===== src/rtl/hazard_scoreboard_pkg.sv =====
// Shared constants, entry record and helper for the hazard scoreboard.
//   REG_W / DEPTH : default register-number width and tracked pipeline depth
//   REG_*         : named architectural register numbers
//   sb_entry_t    : one in-flight destination record
//   fwd_sel_w()   : width of a forwarding select for a given depth
package hazard_scoreboard_pkg;

    localparam int unsigned REG_W = 6;
    localparam int unsigned DEPTH = 3;

    localparam logic [REG_W-1:0] REG_ZERO = REG_W'(0);
    localparam logic [REG_W-1:0] REG_V0   = REG_W'(2);
    localparam logic [REG_W-1:0] REG_A0   = REG_W'(4);
    localparam logic [REG_W-1:0] REG_RA   = REG_W'(31);
    localparam logic [REG_W-1:0] REG_HILO = REG_W'(33);

    typedef struct packed {
        logic             valid;
        logic [REG_W-1:0] dest;
        logic             is_load;
    } sb_entry_t;

    // 0 selects the register file, k+1 selects entry k.
    function automatic int unsigned fwd_sel_w(input int unsigned depth);
        return $clog2(depth + 1);
    endfunction

endpackage


===== src/rtl/hazard_scoreboard_if.sv =====
// ID-stage request / hazard response bundle.
//   hold, id_valid, id_flush, id_rr1, id_rr2, id_wr, id_is_load : from the pipeline
//   stall, fwd_sel1, fwd_sel2, stall_cnt                         : from the scoreboard
// master = pipeline side, slave = scoreboard side.
interface hazard_scoreboard_if
    import hazard_scoreboard_pkg::*;
#(
    parameter int unsigned DEPTH = hazard_scoreboard_pkg::DEPTH,
    parameter int unsigned CNT_W = 32
);
    localparam int unsigned SEL_W = fwd_sel_w(DEPTH);

    logic             hold;
    logic             id_valid;
    logic             id_flush;
    logic [REG_W-1:0] id_rr1;
    logic [REG_W-1:0] id_rr2;
    logic [REG_W-1:0] id_wr;
    logic             id_is_load;
    logic             stall;
    logic [SEL_W-1:0] fwd_sel1;
    logic [SEL_W-1:0] fwd_sel2;
    logic [CNT_W-1:0] stall_cnt;

    modport master (
        output hold, id_valid, id_flush, id_rr1, id_rr2, id_wr, id_is_load,
        input  stall, fwd_sel1, fwd_sel2, stall_cnt
    );

    modport slave (
        input  hold, id_valid, id_flush, id_rr1, id_rr2, id_wr, id_is_load,
        output stall, fwd_sel1, fwd_sel2, stall_cnt
    );

endinterface


===== src/rtl/hazard_scoreboard_match.sv =====
// Per-read-port lookup: finds the youngest in-flight producer of rr.
//   entries  : scoreboard contents, entry 0 = EX (youngest)
//   rr       : source register number (0 = none)
//   fwd_sel  : 0 = register file, k+1 = forward from entry k
//   ready    : winning producer can supply data now (1 when no match)
module hazard_match
    import hazard_scoreboard_pkg::*;
#(
    parameter int unsigned DEPTH      = hazard_scoreboard_pkg::DEPTH,
    parameter int unsigned LOAD_READY = 1,
    localparam int unsigned SEL_W     = fwd_sel_w(DEPTH)
) (
    input  sb_entry_t [DEPTH-1:0] entries,
    input  logic [REG_W-1:0]      rr,
    output logic [SEL_W-1:0]      fwd_sel,
    output logic                  ready
);

    // Scan oldest to youngest so the youngest match is the last one written.
    always_comb begin
        fwd_sel = '0;
        ready   = 1'b1;
        for (int k = int'(DEPTH) - 1; k >= 0; k--) begin
            if (entries[k].valid && (entries[k].dest == rr) && (rr != REG_ZERO)) begin
                fwd_sel = SEL_W'(k + 1);
                ready   = !entries[k].is_load || (k >= int'(LOAD_READY));
            end
        end
    end

endmodule


===== src/rtl/hazard_scoreboard.sv =====
// In-flight destination tracker producing forwarding selects and load-use stalls.
//   clk, rst_n : pipeline clock, asynchronous active-low reset
//   sb         : ID-stage request in, stall / fwd_sel1 / fwd_sel2 / stall_cnt out
// stall and fwd_sel* are combinational from the entries and the ID request.
module hazard_scoreboard
    import hazard_scoreboard_pkg::*;
#(
    parameter int unsigned DEPTH      = hazard_scoreboard_pkg::DEPTH,
    parameter int unsigned LOAD_READY = 1,
    parameter int unsigned CNT_W      = 32,
    localparam int unsigned SEL_W     = fwd_sel_w(DEPTH)
) (
    input logic               clk,
    input logic               rst_n,
    hazard_scoreboard_if.slave sb
);

    sb_entry_t [DEPTH-1:0] entries;
    sb_entry_t [DEPTH-1:0] entries_nxt;
    logic [CNT_W-1:0]      cnt;
    logic [CNT_W-1:0]      cnt_nxt;
    logic [SEL_W-1:0]      sel1;
    logic [SEL_W-1:0]      sel2;
    logic                  ready1;
    logic                  ready2;
    logic                  stall_c;
    logic                  issue_c;

    hazard_match #(.DEPTH(DEPTH), .LOAD_READY(LOAD_READY)) u_match1 (
        .entries (entries),
        .rr      (sb.id_rr1),
        .fwd_sel (sel1),
        .ready   (ready1)
    );

    hazard_match #(.DEPTH(DEPTH), .LOAD_READY(LOAD_READY)) u_match2 (
        .entries (entries),
        .rr      (sb.id_rr2),
        .fwd_sel (sel2),
        .ready   (ready2)
    );

    // A flushed instruction never stalls; it simply becomes a bubble.
    assign stall_c = sb.id_valid & ~sb.id_flush & (~ready1 | ~ready2);
    assign issue_c = sb.id_valid & ~sb.id_flush & ~stall_c & (sb.id_wr != REG_ZERO);

    assign sb.stall     = stall_c;
    assign sb.fwd_sel1  = sel1;
    assign sb.fwd_sel2  = sel2;
    assign sb.stall_cnt = cnt;

    // Shift the pipeline record; entry 0 gets the issuing instruction or a bubble.
    always_comb begin
        entries_nxt = entries;
        cnt_nxt     = cnt;
        if (!sb.hold) begin
            for (int k = int'(DEPTH) - 1; k >= 1; k--) begin
                entries_nxt[k] = entries[k-1];
            end
            entries_nxt[0] = '0;
            if (issue_c) begin
                entries_nxt[0] = '{valid: 1'b1, dest: sb.id_wr, is_load: sb.id_is_load};
            end
            if (stall_c && (cnt != '1)) begin
                cnt_nxt = cnt + CNT_W'(1);
            end
        end
    end

    always_ff @(posedge clk or negedge rst_n) begin
        if (!rst_n) begin
            entries <= '0;
            cnt     <= '0;
        end else begin
            entries <= entries_nxt;
            cnt     <= cnt_nxt;
        end
    end

endmodule


===== src/flat_wrapper.sv =====
// flat-port wrapper written by rule: the top's interface ports become plain ports
module hazard_scoreboard_flat import hazard_scoreboard_pkg::*;
#(
    parameter int unsigned DEPTH      = hazard_scoreboard_pkg::DEPTH,
    parameter int unsigned LOAD_READY = 1,
    parameter int unsigned CNT_W      = 32,
    localparam int unsigned SEL_W     = fwd_sel_w(DEPTH)
)
  (clk, rst_n, sb_hold, sb_id_valid, sb_id_flush, sb_id_rr1, sb_id_rr2, sb_id_wr, sb_id_is_load, sb_stall, sb_fwd_sel1, sb_fwd_sel2, sb_stall_cnt);
  hazard_scoreboard_if #(.DEPTH(DEPTH), .CNT_W(CNT_W)) sb_i ();
  input logic clk;
  input logic rst_n;
  input wire logic [$bits(sb_i.hold)-1:0] sb_hold;
  input wire logic [$bits(sb_i.id_valid)-1:0] sb_id_valid;
  input wire logic [$bits(sb_i.id_flush)-1:0] sb_id_flush;
  input wire logic [$bits(sb_i.id_rr1)-1:0] sb_id_rr1;
  input wire logic [$bits(sb_i.id_rr2)-1:0] sb_id_rr2;
  input wire logic [$bits(sb_i.id_wr)-1:0] sb_id_wr;
  input wire logic [$bits(sb_i.id_is_load)-1:0] sb_id_is_load;
  output wire logic [$bits(sb_i.stall)-1:0] sb_stall;
  output wire logic [$bits(sb_i.fwd_sel1)-1:0] sb_fwd_sel1;
  output wire logic [$bits(sb_i.fwd_sel2)-1:0] sb_fwd_sel2;
  output wire logic [$bits(sb_i.stall_cnt)-1:0] sb_stall_cnt;
  assign sb_i.hold = sb_hold;
  assign sb_i.id_valid = sb_id_valid;
  assign sb_i.id_flush = sb_id_flush;
  assign sb_i.id_rr1 = sb_id_rr1;
  assign sb_i.id_rr2 = sb_id_rr2;
  assign sb_i.id_wr = sb_id_wr;
  assign sb_i.id_is_load = sb_id_is_load;
  assign sb_stall = sb_i.stall;
  assign sb_fwd_sel1 = sb_i.fwd_sel1;
  assign sb_fwd_sel2 = sb_i.fwd_sel2;
  assign sb_stall_cnt = sb_i.stall_cnt;
  hazard_scoreboard #(.DEPTH(DEPTH), .LOAD_READY(LOAD_READY), .CNT_W(CNT_W)) u_core (.clk(clk), .rst_n(rst_n), .sb(sb_i));
endmodule

===== config.mk =====
export PLATFORM = ihp-sg13g2
export DESIGN_NAME = hazard_scoreboard_flat
export DESIGN_NICKNAME = d
export VERILOG_FILES = /design/src/rtl/hazard_scoreboard_pkg.sv /design/src/rtl/hazard_scoreboard_if.sv /design/src/rtl/hazard_scoreboard_match.sv /design/src/rtl/hazard_scoreboard.sv /design/src/flat_wrapper.sv
export SDC_FILE = /design/constraint.sdc
export NUM_CORES = 1
export LEC_CHECK = 0
export BUFFER_PORTS_ARGS = -buffer_cell sg13g2_buf_2
export CORE_MARGIN = 25
export CORE_UTILIZATION = 50
export CTS_CLUSTER_DIAMETER = 150
export DETAILED_ROUTE_END_ITERATION = 6
export PLACE_DENSITY = 0.74
export SLEW_MARGIN = 20
export SYNTH_ARGS = -nofsm -noshare
export SYNTH_HDL_FRONTEND = slang
export SYNTH_SLANG_ARGS = --single-unit

===== constraint.sdc =====
create_clock -name clk -period 4 [get_ports clk]
set_input_delay 1 -clock clk [delete_from_list [all_inputs] [get_ports clk]]
set_output_delay 1 -clock clk [all_outputs]
set_load 0.005 [all_outputs]

# Word-level counts from Yosys, hierarchy flattened
# Cells that the tools add are included.
[word_totals] regBits=54 input_bits=24 out_inout_bits=37 word_cells=53
[classes] n_addsub=1 n_eq_ne=7 mux=9 n_bitwise=10 reduce_logical=18
[op_table] op="$eq A6 B6 Y1" count=6
[op_table] op="$add A32 B1 Y32 const B" count=1
[op_table] op="$ne A32 B32 Y1 const B" count=1
[op_table] op="$reduce_bool A6 Y1" count=3
[op_table] op="$logic_and A1 B1 Y1" count=13
[op_table] op="$mux W2" count=6
[op_table] op="$mux W8" count=1
[op_table] op="$not A1 Y1" count=5
[op_table] op="$and A1 B1 Y1" count=4
[op_table] op="$mux W1" count=2
[op_table] op="$reduce_and A2 Y1" count=1
[op_table] op="$logic_not A1 Y1" count=1
[op_table] op="$or A1 B1 Y1" count=1

# Logic depth before layout (Yosys ltp)
# Gate-level depths: netlist (run 1).
[depth] ltp_word=11 mapped_depth=7 mapped_depth_nobuf=6

# Cells and area by module
# Synthesis (run 1) repeated with hierarchy kept, for this count alone.
[unflattened] cells_unflattened=297 hier_area_um2=5450.2
[by_module_without_submodules] module="hazard_scoreboard" n_inst=1 cells_each=227 area_each_um2=4528.5 seq_area_each_um2=2743.4
[by_module_without_submodules] module="hazard_match" n_inst=2 cells_each=35 area_each_um2=460.9 seq_area_each_um2=0.0

# Worst setup path before layout (run 1)
# No wires, ideal clock.
[synth_timing] kind="input to output" start="input port sb_id_rr1[3]" end="output port sb_stall" arrival_ns=1.546 t_required_ns=3.000 setup_slack_ns=1.454 cell_stages=5 path_buffers=0 cell_sequence="nor4_1 nand2_1 and3_1 o21ai_1 nor2_1"
[synth_between] elab_chain_cells=7 elab_cells_between_ends=8 cone_classes="eq/ne: 1; mux: 1; bitwise: 3; reduce/logical: 3"
[synth_lines] item="from (decl)" line_no="flat_wrapper.sv:16" text="input wire logic [$bits(sb_i.id_rr1)-1:0] sb_id_rr1;"
[synth_lines] item="$eq A6 B6 Y1" line_no="hazard_scoreboard_match.sv:24" text="if (entries[k].valid && (entries[k].dest == rr) && (rr != REG_ZERO)) begin"
[synth_lines] item="$logic_and A1 B1 Y1" line_no="hazard_scoreboard_match.sv:24"
[synth_lines] item="$logic_and A1 B1 Y1 (*)" line_no="hazard_scoreboard_match.sv:24"
[synth_lines] item="$mux W1 (*)" line_no="hazard_scoreboard_match.sv:24"
[synth_lines] item="$not A1 Y1 (*)" line_no="hazard_scoreboard.sv:44" text="assign stall_c = sb.id_valid & ~sb.id_flush & (~ready1 | ~ready2);"
[synth_lines] item="$or A1 B1 Y1 (*)" line_no="hazard_scoreboard.sv:44"
[synth_lines] item="$and A1 B1 Y1 (*)" line_no="hazard_scoreboard.sv:44"
[synth_lines] item="to (decl)" line_no="flat_wrapper.sv:20" text="output wire logic [$bits(sb_i.stall)-1:0] sb_stall;"
# Mark *: on every way between the ends. The rest lies on a longest branch, timed or not.

# Final worst setup path (run 1)
[layout_timing] start="input port sb_id_rr2[4]" end="output port sb_stall"
[layout_between] elab_chain_cells=7 elab_cells_between_ends=8 cone_classes="eq/ne: 1; mux: 1; bitwise: 3; reduce/logical: 3"
[layout_lines] item="from (decl)" line_no="flat_wrapper.sv:17" text="input wire logic [$bits(sb_i.id_rr2)-1:0] sb_id_rr2;"
[layout_lines] item="$eq A6 B6 Y1" line_no="hazard_scoreboard_match.sv:24"
[layout_lines] item="$logic_and A1 B1 Y1" line_no="hazard_scoreboard_match.sv:24"
[layout_lines] item="$logic_and A1 B1 Y1 (*)" line_no="hazard_scoreboard_match.sv:24"
[layout_lines] item="$mux W1 (*)" line_no="hazard_scoreboard_match.sv:24"
[layout_lines] item="$not A1 Y1 (*)" line_no="hazard_scoreboard.sv:44"
[layout_lines] item="$or A1 B1 Y1 (*)" line_no="hazard_scoreboard.sv:44"
[layout_lines] item="$and A1 B1 Y1 (*)" line_no="hazard_scoreboard.sv:44"
# Marked as above.

==> impl_metrics.tcl, run 1 <==
set metrics [dict create \
    synth_ff_type "dfrbpq_1" \
    taps 0 \
    die_h_um 152 \
    final.setup_skew_ns 0.00380 \
    drv_slew 0 \
    status "completed" \
    via_count 2172 \
    drive_gt1_share_pct 20.7 \
    clk_latency_ns 0.23 \
    endpoint_kind "primary output" \
    cts.path.max_buffers 2 \
    path_clk_slew_ns 0.05 \
    gr-usage-all-layers_pct 5.63 \
    internal_power_uw 865 \
    die-area_um2 23200 \
    dp_worst_setup_slack_ns 1.16 \
    drt-initial-drc-count 161 \
    crit_fanout 5 \
    core_um2 10000 \
    post_cts_resized 0 \
    ant_nets 0 \
    grt_pass1_wl_mm 15.0 \
    maxCapViolCount 0 \
    cts_hold_buffers 0 \
    dp.final_hpwl_mm 7.71 \
    criticalPathCategory "in -> out" \
    nets 381 \
    grt_max_degree 9 \
    synth_comb_area_leader "simple AND/OR/NAND/NOR gates" \
    drt_drc_violations_left 0 \
    postCtsSetupRepairBufs 0 \
    synth_area_um2 5240 \
    switching_share_pct 14.8 \
    area_growth_pct 13.9 \
    synth_compound_area_share_pct 3.12 \
    first_pass_iters 4 \
    hold_path.class "reg -> reg" \
    ios 61 \
    yosysWarnings 1 \
    layout_min_cycle_time_ns 2.86 \
    synth_mux_area_share_pct 5.89 \
    p_comb_share_pct 6.4 \
    cts_sinks 54 \
    synth-simple-area-share_pct 20.6 \
    cp.required_ns 3.00 \
    wl_per_cell_um 26.2 \
    period_share_pct 71.4 \
    drv_fanout 0 \
    h-tree-depth 3 \
    leakage_nw 283 \
    p_seq_share_pct 75.0 \
    grt_pass1_vias 2269 \
    postSynthAreaPerCell_um2 18.7 \
    insertedDiodeCount 0 \
    crit_arrival_ns 1.86 \
    routed_wl_mm 9.37 \
    p_per_area_nw_per_um2 170 \
    tightest_slew_ns 0.402 \
    maxClockFrequency_mhz 350 \
    gp_congestion 0.499 \
    syn_inst 280 \
    via_per_inst 6.08 \
    cts_tree "built" \
    startpoint_type "input port" \
    tns_ns 0 \
    synth_xor_xnor_area_share_pct 17.5 \
    finalHoldViolCount 0 \
    power_mw 1.02 \
    cts_buffers 9 \
    p_sw_uw 150 \
    syn_nets 304 \
    cts-root-buf "buf_4" \
    ys_seq_area_share_pct 50.5 \
    initial_core_util_pct 52.4 \
    ys_types 26 \
    layoutNonFillerInstCount 357 \
    rows 26 \
    slew_headroom_pct 84.0 \
    ys_ff_latch 54 \
    antenna_found_initial 0 \
    die_x_um 152 \
    dp.cells 346 \
    rsz0062_at_grt "no" \
    clockPowerShare_pct 18.6 \
    grt_overflow_total 0 \
    io_buffers 60 \
    ir_worst_vdd_uv 1670 \
    finalSetupViolCount 0 \
    final.setup.worst_slack_ns 1.14 \
]
[power groups by stage]
stage / combinational, mW / clock [mW] / sequential [mW]
floorplan: 0.0392 / 0 / 0.766
global placement: 0.0635 / 0 / 0.771
detailed placement: 0.0644 / 0 / 0.771
CTS: 0.0646 / 0.197 / 0.761
global route: 0.0718 / 0.216 / 0.762
finish: 0.0647 / 0.189 / 0.761
[critical path, stage by stage]
cell and delay [ns]:
buf_2 0.08, nor4_1 0.17, nand2_1 0.16, and3_1 0.15, o21ai_1 0.15, nor2_1 0.06, buf_2 0.08
[state kept, by name, indices dropped and copies added, names as in the netlist]
| signal | cells |
|---|---|
| u_core.entries | 22 |
| u_core.sb.stall_cnt | 32 |
[final cells by class]
cell class                 instances  area (µm²)
fill                             528        4040
sequential                        54        2650
multi-input combinational        206        2460
timing repair buffer              73         640
clock buffer                       9         131
inverter                          13        70.8
clock inverter                     2        10.9
[through the flow]
step | instance area, µm² | hold slack (ns) | utilization, %
global route | 5960 | 0.308 | 59.6
global placement | 5820 | 0.281 | 58.2
floorplan | 5240 | 0.277 | -
CTS | 5960 | 0.300 | 59.6
detailed placement | 5820 | 0.286 | 58.2
finish | 5960 | 0.293 | 59.6
[synth_stat cells, drive strengths merged (4+ instances only)]
| library cell | number | area share, % |
|---|---|---|
| nor4 | 4 | 0.83 |
| nor2 | 7 | 0.97 |
| nand3 | 21 | 3.6 |
| o21ai | 11 | 1.9 |
| xnor2 | 44 | 12 |
| nand2 | 24 | 3.3 |
| nand4 | 19 | 4.0 |
| and4 | 10 | 2.8 |
| dfrbpq | 54 | 51 |
| buf | 7 | 1.1 |
| a21oi | 4 | 0.69 |
| inv | 13 | 1.4 |
| nor3 | 6 | 1.5 |
| xor2 | 19 | 5.3 |
| and3 | 5 | 1.2 |
| and2 | 7 | 1.2 |
| mux2 | 17 | 5.9 |
[placed cells by master (no fill, tap or decap), drive strengths merged, types with 2 or more instances in the layout]
cell,count
xnor2,44
a21oi,4
and4,10
nand4,19
nand2,24
buf,82
inv,15
xor2,19
dfrbpq,54
nor2,7
nor4,4
and3,5
and2,7
o21ai,11
mux2,17
nand2b,2
nor2b,2
nor3,6
nand3,21
[cells by family (layout without fill, tap and decap cells)]
family          Yosys count  in the layout
mux                      17             17
simple gates            109            109
flops                    54             54
xor+xnor                 63             63
compound gates           17             17
buf+inv                  20             97
[metal layers]
metal	track usage (%)	vias to the layer above	wire, µm
Metal1	-	1169	-
Metal2	14.1	973	5040
Metal3	9.01	27	4190
Metal4	0	3	126
Metal5	0	-	9
[worst paths after layout]
check / startpoint / to / slack (ns) / cells after the start
setup / recovery: sb_id_rr2[4] / sb_stall / 1.14 / 7
hold / removal: u_core.sb.stall_cnt[7]$_DFFE_PN0P_ / u_core.sb.stall_cnt[7]$_DFFE_PN0P_ / 0.29 / 1
setup reg to reg: u_core.entries[6]$_DFFE_PN0N_ / u_core.sb.stall_cnt[17]$_DFFE_PN0P_ / 2.21 / 7
hold reg to reg: u_core.sb.stall_cnt[7]$_DFFE_PN0P_ / u_core.sb.stall_cnt[7]$_DFFE_PN0P_ / 0.29 / 1
max in group asynchronous: rst_n / u_core.sb.stall_cnt[9]$_DFFE_PN0P_ / 2.09 / 5
min in group asynchronous: rst_n / u_core.entries[4]$_DFFE_PN0N_ / 1.01 / 1
Power figures use the tool's default switching activity.
==> run 2: changes to the inputs <==
ABC_AREA = 1   (was default)
PLACE_DENSITY = 0.73   (was 0.74)
clock period = 2.8 ns   (was 4 ns; I/O delays follow)
==> run 2 against run 1 <==
Net effect: core utilization shrank 2.0 points; sequential cell count is the same; synthesized cell count grew 46%; final cell count grew 37%; sequential power grew 42%; critical path depth grew 6; critical path type is now reg -> reg; critical endpoint is now u_core.sb.stall_cnt[17]$_DFFE_PN0P_.
==> impl_metrics.tcl, run 2 <==
set metrics [dict create \
    syn_nets 432 \
    cp.required_ns 2.91 \
    grt_pass1_vias 2898 \
    grt_max_degree 9 \
    maxCapViolCount 0 \
    tns_ns 0 \
    reg2reg_slack_ns 0.40 \
    p_seq_share_pct 74.4 \
    yosysMostFrequentCell "nand2_1" \
    drive_gt1_share_pct 16.1 \
    first_pass_iters 4 \
    wl_per_cell_um 23.2 \
    h-tree-depth 3 \
    p_sw_uw 229 \
    dp_worst_setup_slack_ns 0.388 \
    ys_types 26 \
    endpoint_kind "flop" \
    synth_ff_type "dfrbpq_1" \
    postSynthAreaPerCell_um2 14.3 \
    hold_depth 2 \
    rsz0062_at_grt "no" \
    placed_area_um2 6420 \
    criticalPathCategory "reg -> reg" \
    layoutNonFillerInstCount 490 \
    p_comb_share_pct 6.3 \
    finalInstanceArea_um2 6560 \
    ys_ff_latch 54 \
    yosysWarnings 1 \
    synth_top_area_cell "dfrbpq_1" \
    gr-usage-all-layers_pct 6.45 \
    finalSetupViolCount 0 \
    whs_ns 0.306 \
    grt_overflow_total 0 \
    worstHoldStart "u_core.entries[0]$_DFFE_PN0N_" \
    cts.path.max_buffers 2 \
    r2r_start "u_core.sb.stall_cnt[1]$_DFFE_PN0P_" \
    cts-root-buf "buf_4" \
    hold_path.class "reg -> reg" \
    taps 0 \
    via_count 2896 \
    drt_drc_violations_left 0 \
    largest_reg_flops 32 \
    die_h_um 158 \
    io_buffers 60 \
    status "completed" \
    synth_xor_xnor_area_share_pct 10.7 \
    die_x_um 158 \
    ys_seq_area_share_pct 45.3 \
    p_per_area_nw_per_um2 222 \
    area_growth_pct 12.2 \
    gp_congestion 0.502 \
    maxClockFrequency_mhz 418 \
    synth_mux_area_share_pct 0.310 \
    tightest_slew_ns 0.300 \
    hold_path_end "u_core.entries[0]$_DFFE_PN0N_" \
    synth_comb_area_leader "simple AND/OR/NAND/NOR gates" \
    synth_area_leaders "dfrbpq_1 45%, nand2_1 12%, nand3_1 6.1%" \
    path_clk_slew_ns 0.05 \
    final.setup.worst_slack_ns 0.405 \
    reg2reg_depth 13 \
    switching_share_pct 15.8 \
    dp.final_hpwl_mm 9.34 \
    finalHoldViolCount 0 \
    period_share_pct 85.5 \
    initial_core_util_pct 51.4 \
    layout_common_cells "100 x nand2_1, 64 x buf_2, 54 x dfrbpq_1" \
    r2r-end "u_core.sb.stall_cnt[17]$_DFFE_PN0P_" \
    die-area_um2 25000 \
    cts_hold_buffers 0 \
    layout_commonest_cell "nand2_1" \
    clockPowerShare_pct 19.2 \
    clk_latency_ns 0.23 \
    layout_min_cycle_time_ns 2.40 \
    crit_arrival_ns 2.51 \
    postCtsSetupRepairBufs 0 \
    syn_inst 408 \
    ios 61 \
    cts_sinks 54 \
    cts_buffers 9 \
    routed_wl_mm 11.4 \
    wl_metal2_mm 6.04 \
    antenna_found_initial 0 \
    dp.cells 479 \
    cts_tree "built" \
    crit_start "u_core.sb.stall_cnt[1]$_DFFE_PN0P_" \
    via_per_inst 5.91 \
    nets 514 \
    synth_area_um2 5840 \
    core_um2 11400 \
    grt_pass1_wl_mm 18.4 \
    drv_slew 0 \
    dr_wl_metal3_mm 5.02 \
    post_cts_resized 0 \
    synth_compound_area_share_pct 7.26 \
    synthTopCellsByCount "100 x nand2_1, 54 x dfrbpq_1, 50 x inv_1" \
    insertedDiodeCount 0 \
    drv_fanout 0 \
    synth-simple-area-share_pct 29.1 \
    ant_nets 0 \
    internal_power_mw 1.22 \
    fillCellCount 658 \
    synth_top_area_share_pct 45.3 \
    dr_wl_metal4_um 321 \
    leakage_nw 325 \
    rows 28 \
    startpoint_type "flop" \
    final.setup_skew_ns 0.00586 \
    ir_worst_vdd_uv 4290 \
    slew_headroom_pct 88.1 \
    drt-initial-drc-count 239 \
    crit_fanout 8 \
]
## run 2: changes by cell type in the layout (fill, tap and decap cells not counted), moves of 8 or more
cell     delta
mux2_1     -16
buf_1       +9
nor3_1      +8
nor2_1      +8
nand4_1     -9
xnor2_1    -20
and4_1      -9
inv_1      +37
nand2_1    +76
nand3_1    +18
o21ai_1    +20
## run 2: cell families after synthesis
| kind of cell | count (synthesis) |
|---|---|
| compound gates | 44 |
| xor+xnor | 43 |
| buf+inv | 64 |
| mux | 1 |
| simple gates | 202 |
| flops | 54 |
## run 2: worst max-delay path by stage
stage                                               end  slack, ns  cells past startpoint
floorplan            u_core.sb.stall_cnt[0]$_DFFE_PN0P_       0.71                     13
global placement    u_core.sb.stall_cnt[22]$_DFFE_PN0P_       0.46                     13
detailed placement  u_core.sb.stall_cnt[17]$_DFFE_PN0P_       0.39                     13
CTS                 u_core.sb.stall_cnt[17]$_DFFE_PN0P_       0.39                     13
global route        u_core.sb.stall_cnt[17]$_DFFE_PN0P_       0.01                     13
finish              u_core.sb.stall_cnt[17]$_DFFE_PN0P_       0.40                     13
## run 2: metrics by stage
stage	total power [mW]	utilization (%)
global route	1.50	57.6
global placement	1.18	56.4
finish	1.45	57.6
detailed placement	1.19	56.4
floorplan	1.14	-
CTS	1.46	57.6
## run 2: worst max-delay path, cell delays in order (launching register included)
cell      delay, ns
dfrbpq_1       0.24
nand2_2        0.10
nor3_2         0.13
nand4_1        0.25
nor3_2         0.17
nand4_1        0.21
nor3_2         0.13
nand4_1        0.20
nor3_2         0.18
nand3_1        0.23
nand2_2        0.14
buf_1          0.19
nand2_1        0.08
nand2_1        0.04
## run 2: metal layers
metal / up-vias / part of all wire, % / track usage, %
Metal4: 0 / 2.8 / 0.111
Metal1: 1531 / - / -
Metal2: 1296 / 53 / 16.3
Metal5: - / 0 / 0
Metal3: 69 / 44 / 10.1
## run 2: final cells by class
class,instances,area [µm²],area share (%)
Clock inverter,2,10.9,0.166
Inverter,50,272,4.15
Sequential cell,54,2650,40.3
Clock buffer,9,131,1.99
Timing Repair Buffer,85,733,11.2
Multi-Input combinational cell,290,2770,42.2
## run 2: power by group through the flow
stage / Clock, mW / Sequential [mW] / Combinational, mW
4_1_cts: 0.286 / 1.08 / 0.0914
2_1_floorplan: 0 / 1.09 / 0.0505
6_report: 0.279 / 1.08 / 0.0921
5_1_grt: 0.315 / 1.08 / 0.103
3_3_place_gp: 0 / 1.10 / 0.0883
3_5_place_dp: 0 / 1.10 / 0.0909
==> run 3: changes to the inputs <==
BUFFER_PORTS_ARGS = default   (was -buffer_cell sg13g2_buf_2)
CORE_ASPECT_RATIO = 0.6   (was default)
DONT_BUFFER_PORTS = 1   (was default)
PLACE_DENSITY = 0.67   (was 0.73)
SLEW_MARGIN = default   (was 20)
==> run 3 against run 2 <==
Net effect: worst setup slack gained 0.035 ns; core utilization shrank 2.9 points; sequential cell count is the same; first-iteration DRC count shrank 51%; non-clock buffer count shrank 69; via count shrank 8.9%; combinational power shrank 37%; routed wire length grew 0.50%; register-to-register slack gained 0.03 ns; die area grew 1.4%; global-route usage shrank 0.28 points; largest power group unchanged.
==> impl_metrics.tcl, run 3 (synthesis gave the netlist of run 2 again) <==
set metrics [dict create \
    status "completed" \
    die_h_um 134 \
    area_growth_pct 3.07 \
    slew_headroom_pct 88.7 \
    grt_overflow_total 0 \
    crit_fanout 6 \
    dp.final_hpwl_mm 9.09 \
    endpoint_kind "flop" \
    cp.required_ns 2.86 \
    fillCellCount 615 \
    p_sw_uw 232 \
    leakage_nw 339 \
    routed_wl_mm 11.4 \
    internal_power_mw 1.34 \
    rows 21 \
    nets 445 \
    layout_common_cells "100 x nand2_1, 54 x dfrbpq_1, 52 x inv_1" \
    grt_pass1_wl_mm 17.8 \
    grt_max_degree 55 \
    period_share_pct 84.3 \
    grt-busiest-layer "Metal2" \
    power_mw 1.57 \
    p_seq_share_pct 69.3 \
    finalHoldViolCount 0 \
    final.setup.worst_slack_ns 0.440 \
    crit_arrival_ns 2.42 \
    cp_top_family "simple AND/OR/NAND/NOR gates" \
    use_metal2_pct 12.5 \
    finalInstanceArea_um2 6020 \
    maxCapViolCount 0 \
    tns_ns 0 \
    die_x_um 190 \
    cts_tree "built" \
    finalSetupViolCount 0 \
    largest_reg_flops 32 \
    gr-usage-metal4_pct 0 \
    wl_per_cell_um 27.2 \
    drt-initial-drc-count 116 \
    seqCellArea_um2 2650 \
    whs_ns 0.289 \
    initial_core_util_pct 53.1 \
    final_util_pct 54.7 \
    via_count 2638 \
    cts-root-buf "buf_8" \
    die-area_um2 25400 \
    layout_min_cycle_time_ns 2.36 \
    taps 0 \
    hold_path.class "reg -> reg" \
    drt_drc_violations_left 0 \
    ant_nets 0 \
    final.setup_skew_ns 0.00476 \
    first_pass_iters 4 \
    switching_share_pct 14.8 \
    h-tree-depth 3 \
    insertedDiodeCount 0 \
    layout_commonest_cell "nand2_1" \
    cts_sinks 54 \
    tightest_slew_ns 0.284 \
    p_per_area_nw_per_um2 260 \
    drive_gt1_share_pct 3.80 \
    cpMaxStageDelayCell "dfrbpq_1" \
    crit_buf_inv 1 \
    clockPowerShare_pct 27.0 \
    gr-usage-all-layers_pct 6.17 \
    clk_latency_ns 0.18 \
    rsz0062_at_grt "no" \
    drv_fanout 0 \
    maxClockFrequency_mhz 424 \
    multiInputGateArea_um2 2770 \
    grt_pass1_vias 2708 \
    ir_worst_vdd_uv 2370 \
    io_buffers 0 \
    cts_buffers 9 \
    via_per_inst 6.27 \
    grtUsagemetal3_pct 12.1 \
    cts_hold_buffers 0 \
    critPathMaxStageDelay_ns 0.26 \
    dp.cells 407 \
    ios 61 \
    startpoint_type "flop" \
    drv_slew 0 \
    worstPathCellList "nand2_2, nor3_2, nand4_1, nor3_2, nand4_1, nor3_2, buf_1, nand3_1, nor2b_1, nand3_1, nor3_1, nor2b_1, nand2_1, nand2_1" \
    gp_congestion 0.541 \
    core_um2 11000 \
    layoutNonFillerInstCount 421 \
    cts.path.max_buffers 2 \
    placed_area_um2 5780 \
    p_comb_share_pct 3.7 \
    antenna_found_initial 0 \
    dp_worst_setup_slack_ns 0.309 \
    path_clk_slew_ns 0.03 \
    post_cts_resized 0 \
    path_common_cell "nor3_2" \
    criticalPathCategory "reg -> reg" \
]
[run 3: routing by layer]
metal	share of wire [%]	routed length (µm)	up-vias
Metal5	0.026	3	-
Metal4	0.74	85	2
Metal3	55	6330	28
Metal2	44	5020	1214
Metal1	-	-	1394
[run 3: final timing paths]
kind	start	end	slack, ns	cells after the start
hold reg to reg	u_core.entries[0]$_DFFE_PN0N_	u_core.entries[0]$_DFFE_PN0N_	0.29	2
setup reg to reg	u_core.sb.stall_cnt[0]$_DFFE_PN0P_	u_core.sb.stall_cnt[29]$_DFFE_PN0P_	0.44	14
max in group asynchronous	rst_n	u_core.entries[17]$_DFFE_PN0N_	2.14	0
hold / removal	u_core.entries[0]$_DFFE_PN0N_	u_core.entries[0]$_DFFE_PN0N_	0.29	2
min in group asynchronous	rst_n	u_core.sb.stall_cnt[24]$_DFFE_PN0P_	0.63	0
setup / recovery	u_core.sb.stall_cnt[0]$_DFFE_PN0P_	u_core.sb.stall_cnt[29]$_DFFE_PN0P_	0.44	14
[run 3: tightest hold or removal path: cells and delay by family (launching register included)]
family          cells  cell delay, ns
flops               1            0.18
compound gates      1            0.04
simple gates        1            0.04
[run 3: final cells by class]
cell class                 count  share of cell area [%]
clock buffer                   9                    3.52
clock inverter                 2                   0.181
sequential                    54                    43.9
inverter                      50                    4.52
timing repair buffer          16                    1.96
multi-input combinational    290                    45.9
[run 3: power by group through the flow]
stage | clock network [mW] | registers, mW | logic, mW
finish | 0.424 | 1.09 | 0.0582
global route | 0.462 | 1.09 | 0.0653
CTS | 0.435 | 1.09 | 0.0569
detailed placement | 0 | 1.10 | 0.0567
global placement | 0 | 1.10 | 0.0545
floorplan | 0 | 1.09 | 0.0505
[run 3: what timing repair did]
| item | in CTS | in global routing |
|---|---|---|
| endpoints found under the hold margin | 0 | 0 |
| setup endpoints to repair | 0 | 4 |
| setup buffers | 0 | 3 |
